### src/rtl/pc_seq_pkg.sv
// -----------------------------------------------------------------------------
// pc_seq_pkg
// Shared definitions for the program-counter sequencer and the controller that
// drives it. Holds the 3-bit flow-control opcode encoding; any code outside the
// listed values is treated as OP_NEXT by the sequencer.
// -----------------------------------------------------------------------------
package pc_seq_pkg;

  localparam int OP_W = 3;

  localparam logic [OP_W-1:0] OP_NEXT = 3'b000;  // pc <- pc + 1
  localparam logic [OP_W-1:0] OP_BR   = 3'b001;  // conditional relative branch
  localparam logic [OP_W-1:0] OP_JMP  = 3'b010;  // absolute jump
  localparam logic [OP_W-1:0] OP_CALL = 3'b011;  // push return address, jump
  localparam logic [OP_W-1:0] OP_RET  = 3'b100;  // pop return address

endpackage : pc_seq_pkg

### src/rtl/ret_stack.sv
// -----------------------------------------------------------------------------
// ret_stack
// Return-address LIFO for the PC sequencer. Storage is a register array
// addressed by the occupancy count; the top entry is read combinationally so a
// return can redirect the PC in the same cycle it is requested.
//
// Parameters: W (entry width), DEPTH (entries, power of two, >= 2)
// Ports:
//   clk    in   rising-edge clock
//   reset  in   synchronous active-low reset (clears occupancy only)
//   push   in   write din on top (ignored when full)
//   pop    in   remove top entry (ignored when empty); never with push
//   din    in   W      value to push
//   top    out  W      current top entry (undefined when empty)
//   depth  out  $clog2(DEPTH)+1  occupancy, 0..DEPTH
//   full   out  depth == DEPTH
//   empty  out  depth == 0
// -----------------------------------------------------------------------------
module ret_stack #(
  parameter int W     = 12,
  parameter int DEPTH = 8
) (
  input  logic                       clk,
  input  logic                       reset,
  input  logic                       push,
  input  logic                       pop,
  input  logic [W-1:0]               din,
  output logic [W-1:0]               top,
  output logic [$clog2(DEPTH):0]     depth,
  output logic                       full,
  output logic                       empty
);

  localparam int IW = $clog2(DEPTH);
  localparam int DW = IW + 1;

  logic [W-1:0]  mem_q [DEPTH];
  logic [DW-1:0] depth_q, depth_d;
  logic [IW-1:0] wr_idx;
  logic [IW-1:0] top_idx;
  logic          do_push;

  assign full    = (depth_q == DW'(DEPTH));
  assign empty   = (depth_q == '0);
  assign depth   = depth_q;

  // Slot index is the low bits of the count; when full no write happens, so
  // dropping the MSB never aliases a live entry.
  assign wr_idx  = depth_q[IW-1:0];
  assign top_idx = IW'(depth_q - 1'b1);
  assign top     = mem_q[top_idx];
  assign do_push = push && !full;

  // NOTE: default assigned first so every path drives depth_d; without it an
  // idle cycle would infer a latch instead of holding the register.
  always_comb begin
    depth_d = depth_q;
    if (do_push) begin
      depth_d = depth_q + 1'b1;
    end else if (pop && !empty) begin
      depth_d = depth_q - 1'b1;
    end
  end

  // NOTE: sequential state uses non-blocking assignments so every flop samples
  // pre-edge values; blocking here would create order-dependent simulation.
  always_ff @(posedge clk) begin
    if (!reset) begin
      depth_q <= '0;
    end else begin
      depth_q <= depth_d;
    end
  end

  // NOTE: the entry array is deliberately left out of reset; occupancy alone
  // defines validity, and keeping reset off the array lets it map to plain RAM.
  always_ff @(posedge clk) begin
    if (reset && do_push) begin
      mem_q[wr_idx] <= din;
    end
  end

endmodule : ret_stack

### src/rtl/pc_sequencer.sv
// -----------------------------------------------------------------------------
// pc_sequencer
// Program-counter sequencer for the single-cycle core. Holds the PC, selects
// the next fetch address for sequential / branch / jump / call / return flow,
// and owns the return-address stack (ret_stack).
//
// Optional feature macro: PC_SEQ_TRAP_EN
//   Defined   : stack overflow/underflow sets a sticky fault and vectors the
//               PC to TRAP_PC; while faulted every non-stalled op yields
//               TRAP_PC and the stack is frozen until reset.
//   Undefined : fault tied low; overflow drops the push, underflow falls
//               through to pc + 1.
//
// Ports:
//   clk     in   rising-edge clock
//   reset   in   synchronous active-low reset (overrides stall and op)
//   stall   in   hold PC and stack, ignore op
//   op      in   3       flow opcode (pc_seq_pkg encoding)
//   cond    in   branch condition, used only by OP_BR
//   offset  in   OFF_W   signed relative-branch offset
//   target  in   ADDR_W  absolute JMP/CALL destination
//   pc      out  ADDR_W  registered fetch address
//   depth   out  stack occupancy 0..DEPTH
//   full    out  depth == DEPTH
//   empty   out  depth == 0
//   ovf     out  registered one-cycle pulse: CALL while full
//   unf     out  registered one-cycle pulse: RET while empty
//   fault   out  sticky trap flag
// -----------------------------------------------------------------------------
module pc_sequencer
  import pc_seq_pkg::*;
#(
  parameter int                ADDR_W   = 12,
  parameter int                OFF_W    = 8,
  parameter int                DEPTH    = 8,
  parameter logic [ADDR_W-1:0] RESET_PC = '0,
  parameter logic [ADDR_W-1:0] TRAP_PC  = '1
) (
  input  logic                     clk,
  input  logic                     reset,
  input  logic                     stall,
  input  logic [2:0]               op,
  input  logic                     cond,
  input  logic [OFF_W-1:0]         offset,
  input  logic [ADDR_W-1:0]        target,
  output logic [ADDR_W-1:0]        pc,
  output logic [$clog2(DEPTH):0]   depth,
  output logic                     full,
  output logic                     empty,
  output logic                     ovf,
  output logic                     unf,
  output logic                     fault
);

`ifdef PC_SEQ_TRAP_EN
  localparam bit TRAP_EN = 1'b1;
`else
  localparam bit TRAP_EN = 1'b0;
`endif

  logic [ADDR_W-1:0] pc_q, pc_d;
  logic              ovf_q, ovf_d;
  logic              unf_q, unf_d;
  logic              fault_q, fault_d;

  logic [ADDR_W-1:0] pc1;
  logic [ADDR_W-1:0] br_pc;
  logic [ADDR_W-1:0] stack_top;
  logic              push, pop;

  assign pc1   = pc_q + 1'b1;
  // Size-casting the signed offset sign-extends it; the add wraps modulo 2^ADDR_W.
  assign br_pc = pc1 + ADDR_W'(signed'(offset));

  ret_stack #(
    .W     (ADDR_W),
    .DEPTH (DEPTH)
  ) u_ret_stack (
    .clk   (clk),
    .reset (reset),
    .push  (push),
    .pop   (pop),
    .din   (pc1),
    .top   (stack_top),
    .depth (depth),
    .full  (full),
    .empty (empty)
  );

  always_comb begin
    pc_d    = pc_q;
    push    = 1'b0;
    pop     = 1'b0;
    ovf_d   = 1'b0;
    unf_d   = 1'b0;
    fault_d = fault_q;

    if (!stall) begin
      case (op)
        OP_BR:   pc_d = cond ? br_pc : pc1;
        OP_JMP:  pc_d = target;
        OP_CALL: begin
          pc_d = target;
          if (full) ovf_d = 1'b1;
          else      push  = 1'b1;
        end
        OP_RET: begin
          if (empty) begin
            pc_d  = pc1;
            unf_d = 1'b1;
          end else begin
            pc_d = stack_top;
            pop  = 1'b1;
          end
        end
        default: pc_d = pc1;
      endcase

      // A new stack fault, or one already latched, overrides the normal flow
      // and freezes the stack.
      if (TRAP_EN && (fault_q || ovf_d || unf_d)) begin
        pc_d    = TRAP_PC;
        push    = 1'b0;
        pop     = 1'b0;
        fault_d = 1'b1;
      end
    end
  end

  always_ff @(posedge clk) begin
    if (!reset) begin
      pc_q    <= RESET_PC;
      ovf_q   <= 1'b0;
      unf_q   <= 1'b0;
      fault_q <= 1'b0;
    end else begin
      pc_q    <= pc_d;
      ovf_q   <= ovf_d;
      unf_q   <= unf_d;
      fault_q <= fault_d;
    end
  end

  assign pc    = pc_q;
  assign ovf   = ovf_q;
  assign unf   = unf_q;
  assign fault = fault_q;

endmodule : pc_sequencer

### config.mk
export PLATFORM = asap7
export DESIGN_NAME = pc_sequencer
export DESIGN_NICKNAME = d
export VERILOG_FILES = /design/src/rtl/pc_seq_pkg.sv /design/src/rtl/ret_stack.sv /design/src/rtl/pc_sequencer.sv
export SDC_FILE = /design/constraint.sdc
export NUM_CORES = 1
export LEC_CHECK = 0
export BUFFER_PORTS_ARGS = -buffer_cell BUFx2_ASAP7_75t_R
export CAP_MARGIN = 10
export CORE_MARGIN = 0.5
export CORE_UTILIZATION = 60
export CORNER = TC
export CTS_CLUSTER_DIAMETER = 10
export DETAILED_ROUTE_END_ITERATION = 6
export GPL_TIMING_DRIVEN = 0
export PLACE_DENSITY = 0.81
export SLEW_MARGIN = 20
export SYNTH_ARGS = -nofsm -noshare
export SYNTH_HDL_FRONTEND = slang
export SYNTH_SLANG_ARGS = --single-unit
### constraint.sdc
# times in ps, capacitances in fF
create_clock -name clk -period 617 [get_ports clk]
set_clock_uncertainty 10 [all_clocks]
set_input_delay 123.4 -clock clk [delete_from_list [all_inputs] [get_ports clk]]
set_output_delay 123.4 -clock clk [all_outputs]
set_load 2 [all_outputs]
==> results of run 1 <==
## routing by layer
layer / up-vias / wire (um) / GRT usage [%]
M1: 2637 / - / -
M2: 3789 / 750 / 35.6
M3: 631 / 1100 / 31.7
M4: 67 / 303 / 3.80
M5: 2 / 50 / 3.75
M6: 0 / 2 / 0
M7: - / 0 / 0
## registers in the layout, indices dropped and copies added, names as in the netlist
register,count
unf,1
u_ret_stack.mem_q,96
pc,12
u_ret_stack.depth,4
ovf,1
## critical path: stages (launching register included)
cell and delay, ps:
DFFHQNx1 70, OR3x2 54, AND2x2 41, INVx1 23, FAx1 45, OAI21x1 27, NAND3x1 13, OA211x2 42
AO222x2 49, NAND2x1 24, XOR2x2 31, AO21x1 20, AO221x1 28, OA211x2 37
## cells in the final DEF (no fill, tap or decap), types with 6 or more instances in the layout
master	netlist	final
BUFx2	55	100
OA21x2	41	41
AO21x1	100	100
OR3x1	19	19
OA222x2	19	19
OR4x1	6	6
DFFHQNx1	114	114
INVx1	42	42
BUFx24	0	6
OAI21x1	9	9
NOR2x1	81	81
AND4x1	6	6
BUFx10	0	18
XNOR2x1	7	7
XNOR2x2	18	18
AO221x1	23	23
AND2x2	50	50
AOI21x1	7	7
OA211x2	14	14
AND3x1	26	26
NAND2x1	44	44
## stage by stage
stage	util (%)	setup slack (ps)	hold slack, ps
final	70.1	94.0	55.2
after global routing	70.1	80.0	57.0
after CTS	70.1	97.8	55.3
after detailed placement	65.4	77.6	54.7
after global placement	65.4	83.0	54.7
after floorplan	-	125	53.0
## cell type report
class	instances	area share [%]
plain buffers	57	4.03
clock inverters	5	0.388
well taps	90	2.49
flip-flops and latches	114	31.6
inverters	43	1.81
multi-input cells	507	50.4
repair buffers	44	3.05
clock buffers	27	6.26
tie cells	1	0.0415
## final timing paths
check | from | end | slack [ps]
setup / recovery | pc[1]$_SDFFE_PN0N_ | pc[7]$_SDFFE_PN0N_ | 94
hold reg to reg | u_ret_stack.mem_q[6][5]$_DFFE_PP_ | u_ret_stack.mem_q[6][5]$_DFFE_PP_ | 55
hold / removal | u_ret_stack.mem_q[6][5]$_DFFE_PP_ | u_ret_stack.mem_q[6][5]$_DFFE_PP_ | 55
setup reg to reg | pc[1]$_SDFFE_PN0N_ | pc[7]$_SDFFE_PN0N_ | 94
## power by group through the flow
stage	combinational [W]	sequential, W	clock [W]
finish	0.000125	0.000263	0.000331
global route	0.000130	0.000264	0.000339
CTS	0.000124	0.000263	0.000331
detailed placement	0.000123	0.000269	0
global placement	0.000122	0.000269	0
floorplan	0.000104	0.000267	0
## cells in the mapped netlist, drive strengths merged (4+ instances only)
library cell | number | share of area, %
OR2 | 4 | 0.38
NOR2 | 82 | 7.8
AND2 | 50 | 4.7
AND3 | 26 | 2.5
XOR2 | 4 | 0.71
NAND2 | 44 | 4.2
AND4 | 6 | 0.66
XNOR2 | 25 | 4.4
AO22 | 4 | 0.58
BUF | 57 | 4.6
OR3 | 20 | 1.9
OAI21 | 9 | 1.1
DFFHQN | 114 | 36
INV | 43 | 2.1
AO221 | 23 | 3.6
OA22 | 5 | 0.79
AOI21 | 7 | 0.88
OA222 | 19 | 3.6
AO21 | 100 | 9.5
OA211 | 14 | 1.8
OR4 | 6 | 0.66
OA21 | 41 | 4.5
## cells by family after synthesis
logic type      share of synthesized area [%]
compound gates                           27.5
xor+xnor                                 5.15
fa+ha+maj                               0.725
buf+inv                                  6.65
flops                                    35.9
other cells                            0.0473
simple gates                             24.0
==> results.ini, run 1 <==
[power_and_ir_drop]
power.switching_fraction_pct=24.2
fin_total_pwr_w=0.000719
seq_power_share_pct=36.5
vdd.ir_drop.worst_mv=2.24
power.internal_w=0.000545
power_switching_w=0.000174
cellLeakagePower_nw=101
cellPowerDensity_mw_per_mm2=6830
share_clk_of_total_power_pct=46.0
comb_power_share_pct=17.4

[worst_setup_path]
cp-start-kind=register
cp_max_fo=10
path_class=reg2reg
worstPathArrival_ps=589
critPathRequiredTime_ps=683
setup_crit_end_kind=register
worst_r2r_path_depth=13

[outcome]
status=finished, final reports clean

[timing]
final-setup-viol-count=0
final.setup.tns_ps=0
slew_headroom_pct=68.8
maxSlewViolCount=0
fmax_mhz=1910
hold_viol_final=0
grt_setup_unrepaired=false
worstMarginPinSlew_ps=99.7
period_minus_slack_ps=523
final_min_period_over_clock_period_pct=84.8

[global_routing]
global_route_wire_length_before_repair_um=3400
track_usage_pct=15.4
via_count_of_the_first_global_routing_pass=6438
gr_overflow_total=0
grt_start_max_net_pins=17

[finish]
layout.filler_cells=740
area.sequential_sq_um=33.2
multi_input_area_sq_um=53.1
insertedDiodeCount=0
fin_cells=888
flow.area_growth_from_synthesis_pct=13.9
post_route_cells_drive_above_1_share_pct=37.2
finish.instance_area_sq_um=105
final_nets=814

[synthesis]
ys_async_sr_fraction_pct=0
syn-cell-area_sq_um=92.5
avg_cell_area_syn_sq_um=0.128
yosysWarningCount=1
synth_seq_area_share_pct=35.9
synth_seq_cells=114
postSynthNetCount=751
post_synth_num_cell_types=44
synth_cells=722
dominantRegCellSynth=DFFHQNx1

[cts]
tritoncts=done
clock_sinks=114
holdBufCountCts=0
cts.htree.levels=4
cells_resized_by_post_cts_repair=0
clockRootBuffer=BUFx4
cts.repair_timing.setup_buffer_count=0
cts_buffers=17
worst_skew_pair.late_latency_ps=85
cts.path.max_buffers=2
path_clk_slew_ps=15

[routing]
routed-via-count=7126
aggregate_routed_wire_length_um=2210
route.antenna.remaining_nets=0
drt_pass1_iterations=4
drtIter0Drc=187
detail_route.vias_per_cell=8.02
dr_drc_count=0
wl_per_instance_um=2.49

[placement]
dpl.cell_count=856
io_buffers=44
placedInstanceArea_sq_um=98.3
gpl.final_weighted_congestion=0.644
place_hpwl_um=1580

[floorplanning]
die_h_um=13.4
floorplan.die.width_um=13.4
dieArea_sq_um=180
floorplan.core_area_sq_um=150
io_pins=48
initial_utilization_pct=61.6
num_rows=45

[worst_hold_path]
min-delay-path-class=reg2reg
worstHoldPathCells=2

[run]
max_cap_viol_count=0

Power figures use the tool's default switching activity.
==> run 2: changes to the inputs <==
--- a/config.mk
+++ b/config.mk
@@ -8,12 +8,12 @@
 export BUFFER_PORTS_ARGS = -buffer_cell BUFx2_ASAP7_75t_R
 export CAP_MARGIN = 10
 export CORE_MARGIN = 0.5
-export CORE_UTILIZATION = 60
+export CORE_UTILIZATION = 55
 export CORNER = TC
 export CTS_CLUSTER_DIAMETER = 10
 export DETAILED_ROUTE_END_ITERATION = 6
 export GPL_TIMING_DRIVEN = 0
-export PLACE_DENSITY = 0.81
+export PLACE_DENSITY = 0.78
 export SLEW_MARGIN = 20
 export SYNTH_ARGS = -nofsm -noshare
 export SYNTH_HDL_FRONTEND = slang
==> constraint.sdc (replaced) <==
# times in ps, capacitances in fF
create_clock -name clk -period 480 [get_ports clk]
set_clock_uncertainty 10 [all_clocks]
set_input_delay 96 -clock clk [delete_from_list [all_inputs] [get_ports clk]]
set_output_delay 96 -clock clk [all_outputs]
set_load 2 [all_outputs]
==> run 2 against run 1 <==
  * Global-route usage is 1.7 points lower
  * First-iteration DRC count is 23% higher
  * Wire length is 2.9% lower
  * Register-to-register slack worse by 91 ps
  * Combinational power is 32% higher
  * Maximum frequency is 9.6% higher
  * Core utilization is 5.7 points lower
  * Die area is 8.4% higher
  * Worst setup slack worse by 91 ps
  * Critical path depth stayed put
  * Critical endpoint unchanged
  * Largest power group unchanged
  * Highest routed layer is now M5
==> results.ini, run 2 (synthesized netlist as in run 1, its figures left out) <==
[cts]
clockRootBuffer=BUFx4  ; unchanged
cts.path.max_buffers=2  ; unchanged
cts.htree.levels=4  ; unchanged
cts_buffers=17  ; unchanged
tritoncts=done  ; unchanged
path_clk_slew_ps=14  ; was 15 ps
clock_sinks=114  ; unchanged
worst_skew_pair.late_latency_ps=84  ; was 85 ps

[power_and_ir_drop]
fin_total_pwr_w=0.000863  ; was 0.000719 W
vdd.ir_drop.worst_mv=2.69  ; was 2.24 mV
cellPowerDensity_mw_per_mm2=8180  ; was 6830 mW/mm^2
cellLeakagePower_nw=101  ; about the same

[routing]
drt_pass1_iterations=4  ; unchanged
aggregate_routed_wire_length_um=2140  ; was 2210 um
drtIter0Drc=230  ; was 187
wl_per_instance_um=2.38  ; was 2.49 um
dr_drc_count=0  ; unchanged
detail_route.vias_per_cell=7.86  ; was 8.02
m4_wirelength_um=256  ; was 303 um
m3_length_um=1070  ; was 1100 um
route.antenna.remaining_nets=0  ; unchanged
wirelength_m2_um=782  ; was 750 um
routed-via-count=7083  ; was 7126

[finish]
layout_common_cells=DFFHQNx1, BUFx2, AO21x1  ; unchanged
insertedDiodeCount=0  ; unchanged
max_flop_register=u_ret_stack.mem_q  ; unchanged
multi_input_area_sq_um=53.2  ; was 53.1 sq um
final_nets=823  ; was 814
flow.area_growth_from_synthesis_pct=14.0  ; was 13.9%
post_route_cells_drive_above_1_share_pct=38.0  ; was 37.2%
area.sequential_sq_um=33.2  ; unchanged
finish.instance_area_sq_um=105  ; about the same
final_core_util_pct=64.4  ; was 70.1%
largest_register_ffs=96  ; unchanged
layout_commonest_cell=DFFHQNx1  ; unchanged
layout.filler_cells=865  ; was 740

[outcome]
status=finished, final reports clean  ; unchanged

[timing]
finalWorstSetupSlack_ps=2.94  ; was 94.0 ps
final_min_period_over_clock_period_pct=99.4  ; was 84.8%
worstMarginPinSlew_ps=75.9  ; was 99.7 ps
grt_setup_unrepaired=true  ; was false
hold_viol_final=0  ; unchanged
final.setup.tns_ps=0  ; unchanged
slew_headroom_pct=76.3  ; was 68.8%
period_minus_slack_ps=477  ; was 523 ps
final-setup-viol-count=0  ; unchanged
fmax_mhz=2100  ; was 1910 MHz
maxSlewViolCount=0  ; unchanged

[global_routing]
gr_overflow_total=0  ; unchanged
grt_start_max_net_pins=17  ; unchanged
global_route_wire_length_before_repair_um=3330  ; was 3400 um
track_usage_pct=13.7  ; was 15.4%
via_count_of_the_first_global_routing_pass=6460  ; was 6438

[placement]
place_hpwl_um=1580  ; about the same
dpl_worst_slack_ps=-34.3  ; was 77.6 ps
gpl.final_weighted_congestion=0.595  ; was 0.644
io_buffers=44  ; unchanged
placedInstanceArea_sq_um=98.4  ; was 98.3 sq um

[floorplanning]
die_h_um=14.0  ; was 13.4 um
num_rows=47  ; was 45
dieArea_sq_um=195  ; was 180 sq um
floorplan.core_area_sq_um=164  ; was 150 sq um
floorplan.die.width_um=14.0  ; was 13.4 um
initial_utilization_pct=56.5  ; was 61.6%
io_pins=48  ; unchanged

[worst_hold_path]
min-delay-path-class=in2reg  ; was reg2reg
min_from=op[2]  ; was u_ret_stack.mem_q[6][5]$_DFFE_PP_
worstHoldPathCells=3  ; was 2
holdPathEnd=unf$_SDFF_PP0_  ; was u_ret_stack.mem_q[6][5]$_DFFE_PP_

[worst_setup_path]
setup_crit_end_kind=register  ; unchanged
path_class=reg2reg  ; unchanged
critPathRequiredTime_ps=545  ; was 683 ps
reg2reg_setup_slack_ps=3  ; was 94 ps
worstPathArrival_ps=542  ; was 589 ps
cp_max_fo=5  ; was 10
worst_r2r_path_depth=13  ; unchanged
worstReg2RegStart=pc[0]$_SDFFE_PN0N_  ; was pc[1]$_SDFFE_PN0N_
cp-start-kind=register  ; unchanged
crit-reg2reg-capture=pc[7]$_SDFFE_PN0N_  ; unchanged

[run]
max_cap_viol_count=0  ; unchanged

[run 2: changes by cell type in the layout (fill, tap and decap cells not counted)]
cell     delta
INVx6       -1
AND2x2      -2
BUFx12f     +1
NAND2x1     -1
BUFx10      +2
BUFx3       +9
BUFx4f      +2
AND2x4      +2
NAND2x2     +1
BUFx24      -4
[run 2: worst max-delay path by stage]
stage	startpoint	endpoint	slack, ps	depth (start not counted)
2_1_floorplan	pc[1]$_SDFFE_PN0N_	pc[7]$_SDFFE_PN0N_	1	12
3_3_place_gp	offset[0]	pc[7]$_SDFFE_PN0N_	-28	12
3_5_place_dp	pc[1]$_SDFFE_PN0N_	pc[7]$_SDFFE_PN0N_	-34	13
4_1_cts	pc[0]$_SDFFE_PN0N_	pc[11]$_SDFFE_PN0N_	1	14
5_1_grt	pc[0]$_SDFFE_PN0N_	pc[11]$_SDFFE_PN0N_	-5	13
6_report	pc[0]$_SDFFE_PN0N_	pc[7]$_SDFFE_PN0N_	3	13
[run 2: final cells by class]
cell class / instances / area share (%)
clock inverter: 4 / 0.277
clock buffer: 28 / 5.27
timing repair buffer: 53 / 3.79
sequential: 114 / 31.5
multi-input combinational: 507 / 50.5
tap: 94 / 2.60
buffer: 57 / 4.20
tie: 1 / 0.0415
inverter: 43 / 1.81
[run 2: per-layer routing]
metal | vias up | global-route usage, % | part of all wire [%]
M4 | 39 | 2.86 | 12
M7 | - | 0 | 0
M1 | 2653 | - | -
M2 | 3864 | 32.1 | 36
M5 | 0 | 3.30 | 1.7
M3 | 527 | 28.0 | 50
M6 | 0 | 0 | 0
[run 2: worst max-delay path, cell delays in order (launching register included)]
cell,delay (ps)
DFFHQNx1,53
BUFx6f,24
BUFx12f,17
AND2x4,19
FAx1,37
FAx1,43
OR3x1,36
OA211x2,41
AO222x2,52
NAND2x2,20
XOR2x2,29
AO21x1,21
AO221x1,28
OA211x2,36
[run 2: power breakdown]
| part | leakage (nW) | internal (W) | switching (W) |
|---|---|---|---|
| Combinational | 67.4 | 0.0000875 | 0.0000779 |
| Sequential | 24.8 | 0.000320 | 0.0000173 |
| Clock | 8.54 | 0.000240 | 0.000120 |
| Total | 101 | 0.000648 | 0.000215 |
[run 2: per-stage QoR]
step | instances | hold slack (ps)
floorplan | 722 | 53.0
global placement | 860 | 54.5
detailed placement | 860 | 54.4
CTS | 899 | 46.5
global route | 901 | 45.2
finish | 901 | 48.5
[run 2: timing repair]
item                       CTS  global route
gates cloned                 0             0
hold buffers                 0             0
setup endpoints to repair    3             2
setup buffers                7             2
pin swaps                   13             9
resized for setup            7             0
==> run 3: changes to the inputs <==
--- a/config.mk
+++ b/config.mk
@@ -5,7 +5,7 @@
 export SDC_FILE = /design/constraint.sdc
 export NUM_CORES = 1
 export LEC_CHECK = 0
-export BUFFER_PORTS_ARGS = -buffer_cell BUFx2_ASAP7_75t_R
+export BUFFER_PORTS_ARGS = -buffer_cell BUFx3_ASAP7_75t_R
 export CAP_MARGIN = 10
 export CORE_MARGIN = 0.5
 export CORE_UTILIZATION = 55
==> run 3 against run 2 <==
  * Sequential share of layout area decreased by 0.50 points
  * Worst setup slack gained 8.7 ps
  * Largest power group unchanged
  * Register-to-register slack improved by 9 ps
  * Sequential cell count unchanged
  * Die area unchanged
  * Maximum frequency increased by 1.9%
  * Highest routed layer is now M6
==> results.ini, run 3 (synthesized netlist as in run 1, its figures left out) <==
[power_and_ir_drop]
cellPowerDensity_mw_per_mm2=8770  ; was 8180 mW/mm^2
vdd.ir_drop.worst_mv=3.10  ; was 2.69 mV
cellLeakagePower_nw=105  ; was 101 nW
fin_total_pwr_w=0.000939  ; was 0.000863 W

[finish]
final_core_util_pct=65.4  ; was 64.4%
area.sequential_sq_um=33.2  ; unchanged
layout_common_cells=DFFHQNx1, AO21x1, NOR2x1  ; was DFFHQNx1, BUFx2, AO21x1
layout_commonest_cell=DFFHQNx1  ; unchanged
final_nets=822  ; was 823
insertedDiodeCount=0  ; unchanged
post_route_cells_drive_above_1_share_pct=38.0  ; about the same
multi_input_area_sq_um=53.2  ; unchanged
largest_register_ffs=96  ; unchanged
layout.filler_cells=820  ; was 865
flow.area_growth_from_synthesis_pct=15.8  ; was 14.0%
max_flop_register=u_ret_stack.mem_q  ; unchanged
finish.instance_area_sq_um=107  ; was 105 sq um

[global_routing]
track_usage_pct=13.7  ; about the same
global_route_wire_length_before_repair_um=3310  ; was 3330 um
via_count_of_the_first_global_routing_pass=6340  ; was 6460
gr_overflow_total=0  ; unchanged
grt_start_max_net_pins=17  ; unchanged

[cts]
clockRootBuffer=BUFx4  ; unchanged
cts.htree.levels=4  ; unchanged
cts.path.max_buffers=2  ; unchanged
clock_sinks=114  ; unchanged
cts_buffers=17  ; unchanged
path_clk_slew_ps=15  ; was 14 ps
tritoncts=done  ; unchanged
worst_skew_pair.late_latency_ps=84  ; about the same
holdBufCountCts=0  ; unchanged

[timing]
fmax_mhz=2140  ; was 2100 MHz
period_minus_slack_ps=468  ; was 477 ps
hold-worst-slack_ps=45.8  ; was 48.5 ps
final_min_period_over_clock_period_pct=97.6  ; was 99.4%
final-setup-viol-count=0  ; unchanged
maxSlewViolCount=0  ; unchanged
grt_setup_unrepaired=false  ; was true
slew_headroom_pct=76.7  ; was 76.3%
worstMarginPinSlew_ps=74.7  ; was 75.9 ps
hold_viol_final=0  ; unchanged

[worst_setup_path]
path_class=reg2reg  ; unchanged
cp_max_fo=7  ; was 5
cp-start-kind=register  ; unchanged
worst_r2r_path_depth=12  ; was 13
worstReg2RegStart=pc[0]$_SDFFE_PN0N_  ; unchanged
critPathRequiredTime_ps=546  ; was 545 ps
reg2reg_setup_slack_ps=12  ; was 3 ps
worstPathArrival_ps=534  ; was 542 ps
crit-reg2reg-capture=pc[7]$_SDFFE_PN0N_  ; unchanged
setup_crit_end_kind=register  ; unchanged

[routing]
route.antenna.remaining_nets=0  ; unchanged
detail_route.vias_per_cell=7.84  ; was 7.86
aggregate_routed_wire_length_um=2160  ; was 2140 um
routed-via-count=7060  ; was 7083
wl_per_instance_um=2.40  ; was 2.38 um
drtIter0Drc=225  ; was 230
dr_drc_count=0  ; unchanged
drt_pass1_iterations=4  ; unchanged

[floorplanning]
dieArea_sq_um=195  ; unchanged
io_pins=48  ; unchanged
floorplan.core_area_sq_um=164  ; unchanged
num_rows=47  ; unchanged
die_h_um=14.0  ; unchanged
initial_utilization_pct=56.5  ; unchanged
floorplan.die.width_um=14.0  ; unchanged

[run]
max_cap_viol_count=0  ; unchanged

[worst_hold_path]
holdPathEnd=unf$_SDFF_PP0_  ; unchanged
worstHoldPathCells=3  ; unchanged
min-delay-path-class=in2reg  ; unchanged
min_from=op[2]  ; unchanged

[placement]
place_hpwl_um=1580  ; about the same
gpl.final_weighted_congestion=0.603  ; was 0.595
placedInstanceArea_sq_um=99.1  ; was 98.4 sq um
io_buffers=44  ; unchanged

[outcome]
status=finished, final reports clean  ; unchanged

-- run 3: changes by cell type in the layout (fill, tap and decap cells not counted), sizes merged --
cell and delta:
INV -1
-- run 3: how the worst max path moves through the flow --
| stage | startpoint | endpoint | slack [ps] | depth (start not counted) |
|---|---|---|---|---|
| after global routing | pc[0]$_SDFFE_PN0N_ | pc[7]$_SDFFE_PN0N_ | 2 | 12 |
| after floorplan | pc[1]$_SDFFE_PN0N_ | pc[7]$_SDFFE_PN0N_ | 1 | 12 |
| after detailed placement | pc[1]$_SDFFE_PN0N_ | pc[7]$_SDFFE_PN0N_ | -32 | 12 |
| final | pc[0]$_SDFFE_PN0N_ | pc[7]$_SDFFE_PN0N_ | 12 | 12 |
| after global placement | pc[1]$_SDFFE_PN0N_ | pc[7]$_SDFFE_PN0N_ | -27 | 12 |
| after CTS | pc[0]$_SDFFE_PN0N_ | pc[7]$_SDFFE_PN0N_ | 4 | 14 |
-- run 3: repair_timing --
| item | in CTS | in global routing |
|---|---|---|
| pin swaps | 9 | 10 |
| resized for setup | 7 | 0 |
| setup buffers | 7 | 2 |
| setup endpoints to repair | 3 | 2 |
-- run 3: cell type report --
type	instances	share of cell area [%]
Multi-Input combinational cell	507	49.7
Clock inverter	3	0.286
Inverter	43	1.78
Tie cell	1	0.0408
Tap cell	94	2.56
Clock buffer	29	6.40
Sequential cell	114	31.0
Timing Repair Buffer	53	4.33
Buffer	56	3.89
-- run 3: through the flow --
step | TNS (ps) | std cells | setup WS, ps
floorplan | 0 | 722 | 1.05
global placement | -67.2 | 860 | -27.4
detailed placement | -77.2 | 860 | -31.8
CTS | 0 | 899 | 3.95
global route | 0 | 900 | 2.17
finish | 0 | 900 | 11.7
-- run 3: power by group --
part	switching (W)	internal [W]	total [W]	leakage (nW)
sequential	0.0000171	0.000320	0.000337	24.8
combinational	0.0000783	0.0000885	0.000167	68.8
clock	0.000128	0.000307	0.000435	10.9
total	0.000224	0.000716	0.000939	104
-- run 3: critical path, cell delays in order, from the launching register on --
cell and delay (ps):
DFFHQNx1 52, BUFx6f 24, XOR2x2 31, FAx1 35, FAx1 45, OR3x1 37, OA211x2 40, AO222x2 50
NAND2x2 19, XOR2x2 29, AO21x1 21, AO221x1 28, OA211x2 36
-- run 3: per-layer routing --
layer	wire length [um]	track usage (%)	vias up	share of wire [%]
M3	1080	28.2	503	50
M1	-	-	2652	-
M6	1	0	0	0.046
M2	785	32.3	3866	36
M4	265	3.35	37	12
M5	31	2.58	2	1.4
M7	0	0	-	0
